### src/rtl/mem_initiator_if.sv
// Request/response handshake plus 8-bit single-port memory bus between the
// control unit, the memory initiator and the data memory.
interface mem_initiator_if #(
    parameter int AW     = 8,
    parameter int DW     = 8,
    parameter int MAXLEN = 3
);
    logic                 req_valid;
    logic                 req_ready;
    logic [1:0]           req_op;
    logic [AW-1:0]        req_addr;
    logic [DW-1:0]        req_wdata;
    logic [1:0]           req_len;
    logic                 rsp_valid;
    logic [MAXLEN*DW-1:0] rsp_data;
    logic                 rsp_err;
    logic [AW-1:0]        addr;
    logic [DW-1:0]        WR;
    logic                 memorywrite;
    logic                 memoryread;
    logic [DW-1:0]        RD;

    // The initiator itself.
    modport slave (
        input  req_valid, req_op, req_addr, req_wdata, req_len, RD,
        output req_ready, rsp_valid, rsp_data, rsp_err,
               addr, WR, memorywrite, memoryread
    );

    // Controller plus memory environment around the initiator.
    modport master (
        output req_valid, req_op, req_addr, req_wdata, req_len, RD,
        input  req_ready, rsp_valid, rsp_data, rsp_err,
               addr, WR, memorywrite, memoryread
    );
endinterface

### src/rtl/mem_initiator.sv
// Bus master for the 8-bit data memory: byte read, byte write and short
// instruction fetch bursts, answered with a one-cycle response pulse.
module mem_initiator #(
    parameter int AW     = 8,
    parameter int DW     = 8,
    parameter int MAXLEN = 3
) (
    input  logic           clk,
    input  logic           rst,
    mem_initiator_if.slave bus
);
    localparam logic [1:0] S_IDLE  = 2'd0;
    localparam logic [1:0] S_READ  = 2'd1;
    localparam logic [1:0] S_WRITE = 2'd2;
    localparam logic [1:0] S_RESP  = 2'd3;

    localparam logic [1:0] OP_READ  = 2'b00;
    localparam logic [1:0] OP_WRITE = 2'b01;
    localparam logic [1:0] OP_FETCH = 2'b10;

    logic [1:0]           state_q, state_d;
    logic [AW-1:0]        addr_q;
    logic [DW-1:0]        wdata_q;
    logic [1:0]           len_q;
    logic [1:0]           cnt_q;
    logic [MAXLEN*DW-1:0] byte_q;
    logic [MAXLEN*DW-1:0] rsp_data_q;
    logic                 rsp_err_q;

    logic                 accept;
    logic                 last_capture;
    logic [1:0]           len_eff;
    logic [MAXLEN*DW-1:0] capture_data;

    assign accept       = (state_q == S_IDLE) && bus.req_valid;
    assign last_capture = (state_q == S_READ) && (cnt_q == len_q - 2'd1);
    assign len_eff      = (bus.req_op != OP_FETCH) ? 2'd1 :
                          (bus.req_len == 2'd0)    ? 2'd1 : bus.req_len;

    // Byte buffer as it will look after this cycle's capture; slot k takes RD.
    for (genvar gi = 0; gi < MAXLEN; gi++) begin : g_slot
        assign capture_data[gi*DW +: DW] =
            (cnt_q == 2'(gi)) ? bus.RD : byte_q[gi*DW +: DW];
    end

    always_comb begin
        state_d = state_q;
        case (state_q)
            S_IDLE: begin
                if (accept) begin
                    case (bus.req_op)
                        OP_READ, OP_FETCH: state_d = S_READ;
                        OP_WRITE:          state_d = S_WRITE;
                        default:           state_d = S_RESP;
                    endcase
                end
            end
            S_READ:  if (last_capture) state_d = S_RESP;
            S_WRITE: state_d = S_RESP;
            default: state_d = S_IDLE;
        endcase
    end

    always_ff @(posedge clk) begin
        if (rst) begin
            state_q    <= S_IDLE;
            addr_q     <= '0;
            wdata_q    <= '0;
            len_q      <= '0;
            cnt_q      <= '0;
            byte_q     <= '0;
            rsp_data_q <= '0;
            rsp_err_q  <= 1'b0;
        end else begin
            state_q <= state_d;
            if (accept) begin
                addr_q  <= bus.req_addr;
                wdata_q <= bus.req_wdata;
                len_q   <= len_eff;
                cnt_q   <= '0;
                byte_q  <= '0;
                // An illegal op goes straight to RESP, so its result is set now.
                if (bus.req_op == 2'b11) begin
                    rsp_data_q <= '0;
                    rsp_err_q  <= 1'b1;
                end
            end
            if (state_q == S_READ) begin
                byte_q <= capture_data;
                addr_q <= addr_q + 1'b1;
                cnt_q  <= cnt_q + 2'd1;
                if (last_capture) begin
                    rsp_data_q <= capture_data;
                    rsp_err_q  <= 1'b0;
                end
            end
            if (state_q == S_WRITE) begin
                rsp_data_q <= '0;
                rsp_err_q  <= 1'b0;
            end
        end
    end

    assign bus.req_ready   = (state_q == S_IDLE);
    assign bus.memoryread  = (state_q == S_READ);
    assign bus.memorywrite = (state_q == S_WRITE);
    assign bus.addr        = ((state_q == S_READ) || (state_q == S_WRITE)) ? addr_q : '0;
    assign bus.WR          = (state_q == S_WRITE) ? wdata_q : '0;
    assign bus.rsp_valid   = (state_q == S_RESP);
    assign bus.rsp_data    = rsp_data_q;
    assign bus.rsp_err     = rsp_err_q;
endmodule

### src/flat_wrapper.sv
// flat-port wrapper written by rule: the top's interface ports become plain ports
module mem_initiator_flat 
#(
    parameter int AW     = 8,
    parameter int DW     = 8,
    parameter int MAXLEN = 3
)
  (clk, rst, bus_req_valid, bus_req_op, bus_req_addr, bus_req_wdata, bus_req_len, bus_RD, bus_req_ready, bus_rsp_valid, bus_rsp_data, bus_rsp_err, bus_addr, bus_WR, bus_memorywrite, bus_memoryread);
  mem_initiator_if #(.AW(AW), .DW(DW), .MAXLEN(MAXLEN)) bus_i ();
  input  logic clk;
  input  logic rst;
  input wire logic [$bits(bus_i.req_valid)-1:0] bus_req_valid;
  input wire logic [$bits(bus_i.req_op)-1:0] bus_req_op;
  input wire logic [$bits(bus_i.req_addr)-1:0] bus_req_addr;
  input wire logic [$bits(bus_i.req_wdata)-1:0] bus_req_wdata;
  input wire logic [$bits(bus_i.req_len)-1:0] bus_req_len;
  input wire logic [$bits(bus_i.RD)-1:0] bus_RD;
  output wire logic [$bits(bus_i.req_ready)-1:0] bus_req_ready;
  output wire logic [$bits(bus_i.rsp_valid)-1:0] bus_rsp_valid;
  output wire logic [$bits(bus_i.rsp_data)-1:0] bus_rsp_data;
  output wire logic [$bits(bus_i.rsp_err)-1:0] bus_rsp_err;
  output wire logic [$bits(bus_i.addr)-1:0] bus_addr;
  output wire logic [$bits(bus_i.WR)-1:0] bus_WR;
  output wire logic [$bits(bus_i.memorywrite)-1:0] bus_memorywrite;
  output wire logic [$bits(bus_i.memoryread)-1:0] bus_memoryread;
  assign bus_i.req_valid = bus_req_valid;
  assign bus_i.req_op = bus_req_op;
  assign bus_i.req_addr = bus_req_addr;
  assign bus_i.req_wdata = bus_req_wdata;
  assign bus_i.req_len = bus_req_len;
  assign bus_i.RD = bus_RD;
  assign bus_req_ready = bus_i.req_ready;
  assign bus_rsp_valid = bus_i.rsp_valid;
  assign bus_rsp_data = bus_i.rsp_data;
  assign bus_rsp_err = bus_i.rsp_err;
  assign bus_addr = bus_i.addr;
  assign bus_WR = bus_i.WR;
  assign bus_memorywrite = bus_i.memorywrite;
  assign bus_memoryread = bus_i.memoryread;
  mem_initiator #(.AW(AW), .DW(DW), .MAXLEN(MAXLEN)) u_core (.clk(clk), .rst(rst), .bus(bus_i));
endmodule
### config.mk
export PLATFORM = ihp-sg13g2
export DESIGN_NAME = mem_initiator_flat
export DESIGN_NICKNAME = d
export VERILOG_FILES = /design/src/rtl/mem_initiator_if.sv /design/src/rtl/mem_initiator.sv /design/src/flat_wrapper.sv
export SDC_FILE = /design/constraint.sdc
export NUM_CORES = 1
export LEC_CHECK = 0
export BUFFER_PORTS_ARGS = -buffer_cell sg13g2_buf_2
export CORE_MARGIN = 20
export CORE_UTILIZATION = 53
export DETAILED_ROUTE_END_ITERATION = 6
export GPL_TIMING_DRIVEN = 0
export PLACE_DENSITY = 0.81
export SYNTH_ARGS = -nofsm -noshare
export SYNTH_HDL_FRONTEND = slang
export SYNTH_SLANG_ARGS = --single-unit
### constraint.sdc
create_clock -name clk -period 1.3 [get_ports clk]
set_input_delay 0.39 -clock clk [delete_from_list [all_inputs] [get_ports clk]]
set_output_delay 0.39 -clock clk [all_outputs]
set_load 0.005 [all_outputs]
==> results of run 1 <==
[report_power, final]
part           total [uW]  switching [uW]  internal [uW]
sequential           3120            43.6           3070
combinational         739             389            350
clock                1550             603            948
total                5410            1040           4370
[through the flow]
stage	std cells	total power, uW	setup TNS (ns)
6_report	623	5410	-5.50
5_1_grt	623	5580	-9.27
4_1_cts	607	5310	-5.72
3_5_place_dp	572	3700	-12.38
3_3_place_gp	540	3640	-1.07
2_1_floorplan	465	3490	0
[timing repair]
item                                    4_1_cts  5_1_grt
resized for setup                            31       45
endpoints found under the setup margin       63       68
hold buffers                                  0        0
pin swaps                                     8       10
setup buffers                                10       22
[Yosys cell counts, types with 2 or more instances]
cell type	n
nor4_1	4
a221oi_1	2
a21oi_1	47
and2_1	19
or2_1	4
nor2_1	44
nand3_1	26
mux2_1	25
buf_4	3
buf_2	19
nor2b_1	5
nand2_1	22
dfrbpq_1	71
nand4_1	26
buf_1	16
a22oi_1	25
o21ai_1	14
nand3b_1	2
nand2b_1	2
nor3_1	4
inv_1	8
[registers in the layout (all words and copies together), names as in the netlist]
signal,count
u_core.state_q,2
u_core.cnt_q,2
u_core.wdata_q,8
u_core.len_q,2
u_core.addr_q,8
u_core.bus.rsp_err,1
u_core.byte_q,24
u_core.bus.rsp_data,24
[kinds of logic (layout without fill, tap and decap cells)]
logic type | count (synthesis) | in the layout | synth area share
XOR/XNOR | 1 | 1 | 0.00219
AND/OR/NAND/NOR | 162 | 162 | 0.216
flip-flops | 71 | 71 | 0.525
multiplexers | 25 | 25 | 0.0684
AO/OA/AOI/OAI | 89 | 89 | 0.131
buffers and inverters | 46 | 204 | 0.0567
other | 1 | 71 | 0.00110
[worst register-to-register path, delay by kind of cell, from the launching register on]
family	cells	stage delay (ns)
and+or+nand+nor	3	0.44
DFF	1	0.20
buffers and inverters	5	0.53
AOI/OAI and AO/OA	1	0.08
[metal layers]
metal   part of all wire  routed length, um
Metal5            0.0019                 30
Metal4             0.061                983
Metal3              0.40               6420
Metal2              0.54               8720
[cell usage in the layout, fill, tap and decap left out, types with 3 or more instances in the layout]
cell type	instances
dfrbpq_1	69
nor4_1	4
buf_2	102
buf_1	45
buf_4	10
mux2_1	25
a21oi_1	45
nand2_1	21
or2_2	3
nor3_1	4
tiehi	71
inv_1	16
a22oi_1	25
buf_16	3
and2_1	19
nand4_1	26
buf_8	27
nor2_1	43
o21ai_1	14
nor2b_1	4
nand3_1	26
[worst paths after layout]
path | startpoint | to | slack (ns) | depth (start not counted)
setup / recovery | u_core.state_q[0]$_SDFFE_PP0P_ | bus_addr[5] | -0.28 | 7
hold / removal | bus_req_wdata[4] | u_core.wdata_q[4]$_SDFFE_PP0P_ | 0.23 | 3
hold reg to reg | u_core.wdata_q[1]$_SDFFE_PP0P_ | u_core.wdata_q[1]$_SDFFE_PP0P_ | 0.30 | 2
setup reg to reg | u_core.state_q[0]$_SDFFE_PP0P_ | u_core.bus.rsp_data[3]$_SDFF_PP0_ | -0.07 | 9
[final cells by class]
class	instances	share of cell area
Buffer	35	0.0458
Multi-Input combinational cell	277	0.308
Clock inverter	9	0.00540
Tie cell	71	0.0568
Timing Repair Buffer	135	0.150
Sequential cell	71	0.384
Inverter	8	0.00620
Clock buffer	17	0.0432
==> impl_metrics.ini, run 1 <==
[worst_hold_path]
hold_path_class = in2reg

[critical_path]
cp_max_fo = 8
path_cells = buf_8 > nor2_2 > buf_8 > buf_8 > or2_2 > and2_1 > buf_2
criticalPathCategory = reg2out
crit_top_cell = buf_8
required_ns = 0.91
crit_buf_inv = 4
crit_path_start_kind = register
crit_path_max_incr_delay_ns = 0.20
crit_slowest_cell = dfrbpq_2
end_kind = primary output
arrival_ns = 1.19
path_delay_family = buffers and inverters

[routing]
drtPass1Iterations = 4
wl_per_cell_um = 25.9
drc = 0
wirelength_um = 16200
num_vias = 3710
antenna_left = 0
via_per_inst = 5.96
first_iter_violations = 285

[sta]
min_period_over_period = 1.22
fin_ws_ns = -0.281
whs_ns = 0.225
maxSlewViolCount = 0
finalClockSkew_ns = 0.00472
tightest_slew_ns = 0.474
rsz0062_at_grt = true
drv_fanout = 1
fmax_mhz = 633
period_minus_slack_ns = 1.58
relSlewSlack = 0.811
setup_viol = 41
hold_viol_final = 0

[cts]
clock_latency_ns = 0.34
cts-htree-levels = 4
numCtsBuffers = 17
cts.sinks = 71
clock_tree.root_cell = buf_4
cts_buffer_depth = 2
cts_tree = done
clkTransAtPathRegs_ns = 0.04

[finish]
nFillCells = 494
syn2layout_area_growth_pct = 36.8
final_util = 0.769
multi_input_area_sq_um = 2790
design_area_sq_um = 9060
antenna_cells = 0
drive_gt1_frac = 0.249
seqCellArea_sq_um = 3480
fin_nets = 647

[global_route]
top_usage_layer = Metal2
grtUsagemetal2 = 0.236
track_usage = 0.0894
grt_pass1_vias = 3556
globalRoutemetal3Util = 0.132
grt_max_degree = 17
grt_pass1_wl_um = 23200
grt-ovfl-total = 0
antenna_found_initial = 0
globalRoutemetal4Util = 0.00216

[floorplanning]
chipWidth_um = 152
ios = 76
die_h_um = 152
n_tap_cell = 0
die_area_sq_um = 23100
coreArea_sq_um = 11800
start_util = 0.562
row_count = 28

[placed_design]
placement.cell_area_sq_um = 8050
gp_congestion = 0.530
numPortBuffers = 75
dpl_worst_slack_ns = -0.386
dpl.hpwl_um = 11500

[yosys]
synthDominantCellAreaShare = 0.525
syn_area_sq_um = 6630
synth-seq-cells = 71
synth_top_cell_by_area = dfrbpq_1
yosysSeqAreaShare = 0.525
yosys-top-cells-area = dfrbpq_1 52%, mux2_1 6.8%, a21oi_1 6.4%
synthDistinctLibCells = 28
synthFlopType = dfrbpq_1
ys_warn_count = 1
synth_area_per_cell_sq_um = 16.8
synthCells = 395

[status]
status = finished, violations left
violations = max-fanout violations, negative setup slack

[pwr]
irDropWorstVdd_mv = 7.69
p_leak_uw = 0.237
p_per_area_nw_per_um2 = 596

[run]
drv_cap = 0
(Power assumes the default switching activity.)
==> inputs of run 2 (changes only) <==
Settings changed: CELL_PAD_IN_SITES_DETAIL_PLACEMENT set to 0, CELL_PAD_IN_SITES_GLOBAL_PLACEMENT set to 1, CORE_UTILIZATION 53 to 44, PLACE_DENSITY 0.81 to 0.84.
==> run 2 against run 1 <==
  * The flow still finishes with violations (max-fanout violations, negative setup slack)
  * Clock power barely moved
  * Final area rose by 0.46%
  * Global-route usage fell by 1.1 points
  * Sequential share of layout area fell by 0.16 points
  * Die area rose by 15%
  * Routed wire length fell by 5.0%
  * First-iteration DRC count fell by 45%
  * Largest power group unchanged
==> impl_metrics.ini, run 2 (same netlist as run 1, synthesis figures left out) <==
[status]
status = finished, violations left
violations = max-fanout violations, negative setup slack

[routing]
drc = 0
wl_per_cell_um = 24.6
num_vias = 3483
via_per_inst = 5.59
wirelength_um = 15400
first_iter_violations = 158
antenna_left = 0
drtPass1Iterations = 4

[floorplanning]
row_count = 31
ios = 76
start_util = 0.462
chipWidth_um = 163
die_h_um = 163
coreArea_sq_um = 14300
n_tap_cell = 0
die_area_sq_um = 26500

[sta]
finalClockSkew_ns = 0.00692
drv_fanout = 1
tightest_slew_ns = 0.272
fin_ws_ns = -0.224
fmax_mhz = 656
min_period_over_period = 1.17
maxSlewViolCount = 0
rsz0062_at_grt = true
hold_viol_final = 0
relSlewSlack = 0.891
setup_viol = 36
period_minus_slack_ns = 1.52

[finish]
drive_gt1_frac = 0.236
final_common_cell = buf_2
antenna_cells = 0
fin_nets = 647
design_area_sq_um = 9110
fin_cells = 623
layout_common_cells = 95 x buf_2, 71 x tiehi, 68 x dfrbpq_1, 52 x buf_1, 47 x a21oi_1
syn2layout_area_growth_pct = 37.4
nFillCells = 752

[cts]
cts-htree-levels = 4
clock_tree.root_cell = buf_4
numCtsBuffers = 17
clock_latency_ns = 0.34
cts_tree = done
clkTransAtPathRegs_ns = 0.04
cts_buffer_depth = 2
cts.sinks = 71

[global_route]
grt_max_degree = 17
grt_pass1_vias = 3509
antenna_found_initial = 0
grt_pass1_wl_um = 23200
track_usage = 0.0783
grt-ovfl-total = 0

[placed_design]
numPortBuffers = 75
placement.cell_area_sq_um = 8050
dpl.hpwl_um = 11700
dp.cells = 572
gp_congestion = 0.499

[pwr]
p_leak_uw = 0.382
switching_share = 0.192
irDropWorstVdd_mv = 9.03
clkPwrFrac = 0.290
internal_power_uw = 4380
pwr-share-comb = 0.136
p_sw_uw = 1040
p_per_area_nw_per_um2 = 596
p_seq_frac = 0.574

[run]
drv_cap = 0

[critical_path]
arrival_ns = 1.13
cp_max_fo = 6
criticalPathCategory = reg2out
required_ns = 0.91
crit_path_start_kind = register
end_kind = primary output

[worst_hold_path]
hold_path_class = in2reg
## run 2: repair_timing
item	4_1_cts	5_1_grt
endpoints found under the setup margin	65	64
hold buffers	0	0
cloned	0	0
pin swaps	5	12
setup buffers	8	22
resized for setup	39	32
## run 2: final timing paths
path                             startpoint                                 to  slack [ns]  cells past startpoint
max          u_core.state_q[0]$_SDFFE_PP0P_                     bus_memoryread       -0.22                      9
min                        bus_req_wdata[0]     u_core.wdata_q[0]$_SDFFE_PP0P_        0.22                      3
min reg2reg  u_core.wdata_q[0]$_SDFFE_PP0P_     u_core.wdata_q[0]$_SDFFE_PP0P_        0.30                      2
max reg2reg  u_core.state_q[0]$_SDFFE_PP0P_  u_core.bus.rsp_data[4]$_SDFF_PP0_       -0.05                      9
## run 2: power groups by stage
| stage | logic [uW] | clock network (uW) | registers, uW |
|---|---|---|---|
| floorplan | 359 | 0 | 3130 |
| global placement | 522 | 0 | 3140 |
| detailed placement | 565 | 0 | 3140 |
| CTS | 672 | 1600 | 3110 |
| global route | 804 | 1690 | 3120 |
| finish | 739 | 1570 | 3110 |
## run 2: routing by layer
| metal | part of all wire | global-route usage | wire length (um) | up-vias |
|---|---|---|---|---|
| Metal1 | - | - | - | 1836 |
| Metal2 | 0.54 | 0.198 | 8320 | 1584 |
| Metal3 | 0.44 | 0.124 | 6690 | 63 |
| Metal4 | 0.022 | 0 | 340 | 0 |
| Metal5 | 0 | 0 | 0 | - |
## run 2: metrics by stage
stage / utilization / hold WS, ns / TNS [ns] / power [uW] / worst slack, ns
after detailed placement: 0.561 / 0.290 / -13.88 / 3710 / -0.433
after floorplan: - / 0.277 / 0 / 3490 / 0.130
after global routing: 0.635 / 0.199 / -7.17 / 5610 / -0.305
after global placement: 0.545 / 0.285 / -1.62 / 3660 / -0.103
final: 0.635 / 0.224 / -3.77 / 5430 / -0.224
after CTS: 0.615 / 0.217 / -5.51 / 5380 / -0.318
## run 2: critical path, stage by stage, from the launching register on
cell and delay [ns]:
dfrbpq_2 0.20, buf_2 0.08, nand2b_2 0.06, buf_8 0.10
inv_8 0.03, buf_16 0.06, buf_16 0.07, buf_16 0.06
buf_16 0.06, buf_8 0.06
## run 2: final cells by class
cell class                      instances  area, sq um  share of cell area
Sequential cell                        71         3480               0.383
Clock inverter                          9         49.0             0.00538
Buffer                                 36          459              0.0504
Multi-Input combinational cell        277         2780               0.306
Timing Repair Buffer                  134         1370               0.150
Inverter                                8         56.2             0.00618
Clock buffer                           17          392              0.0430
Tie cell                               71          515              0.0566
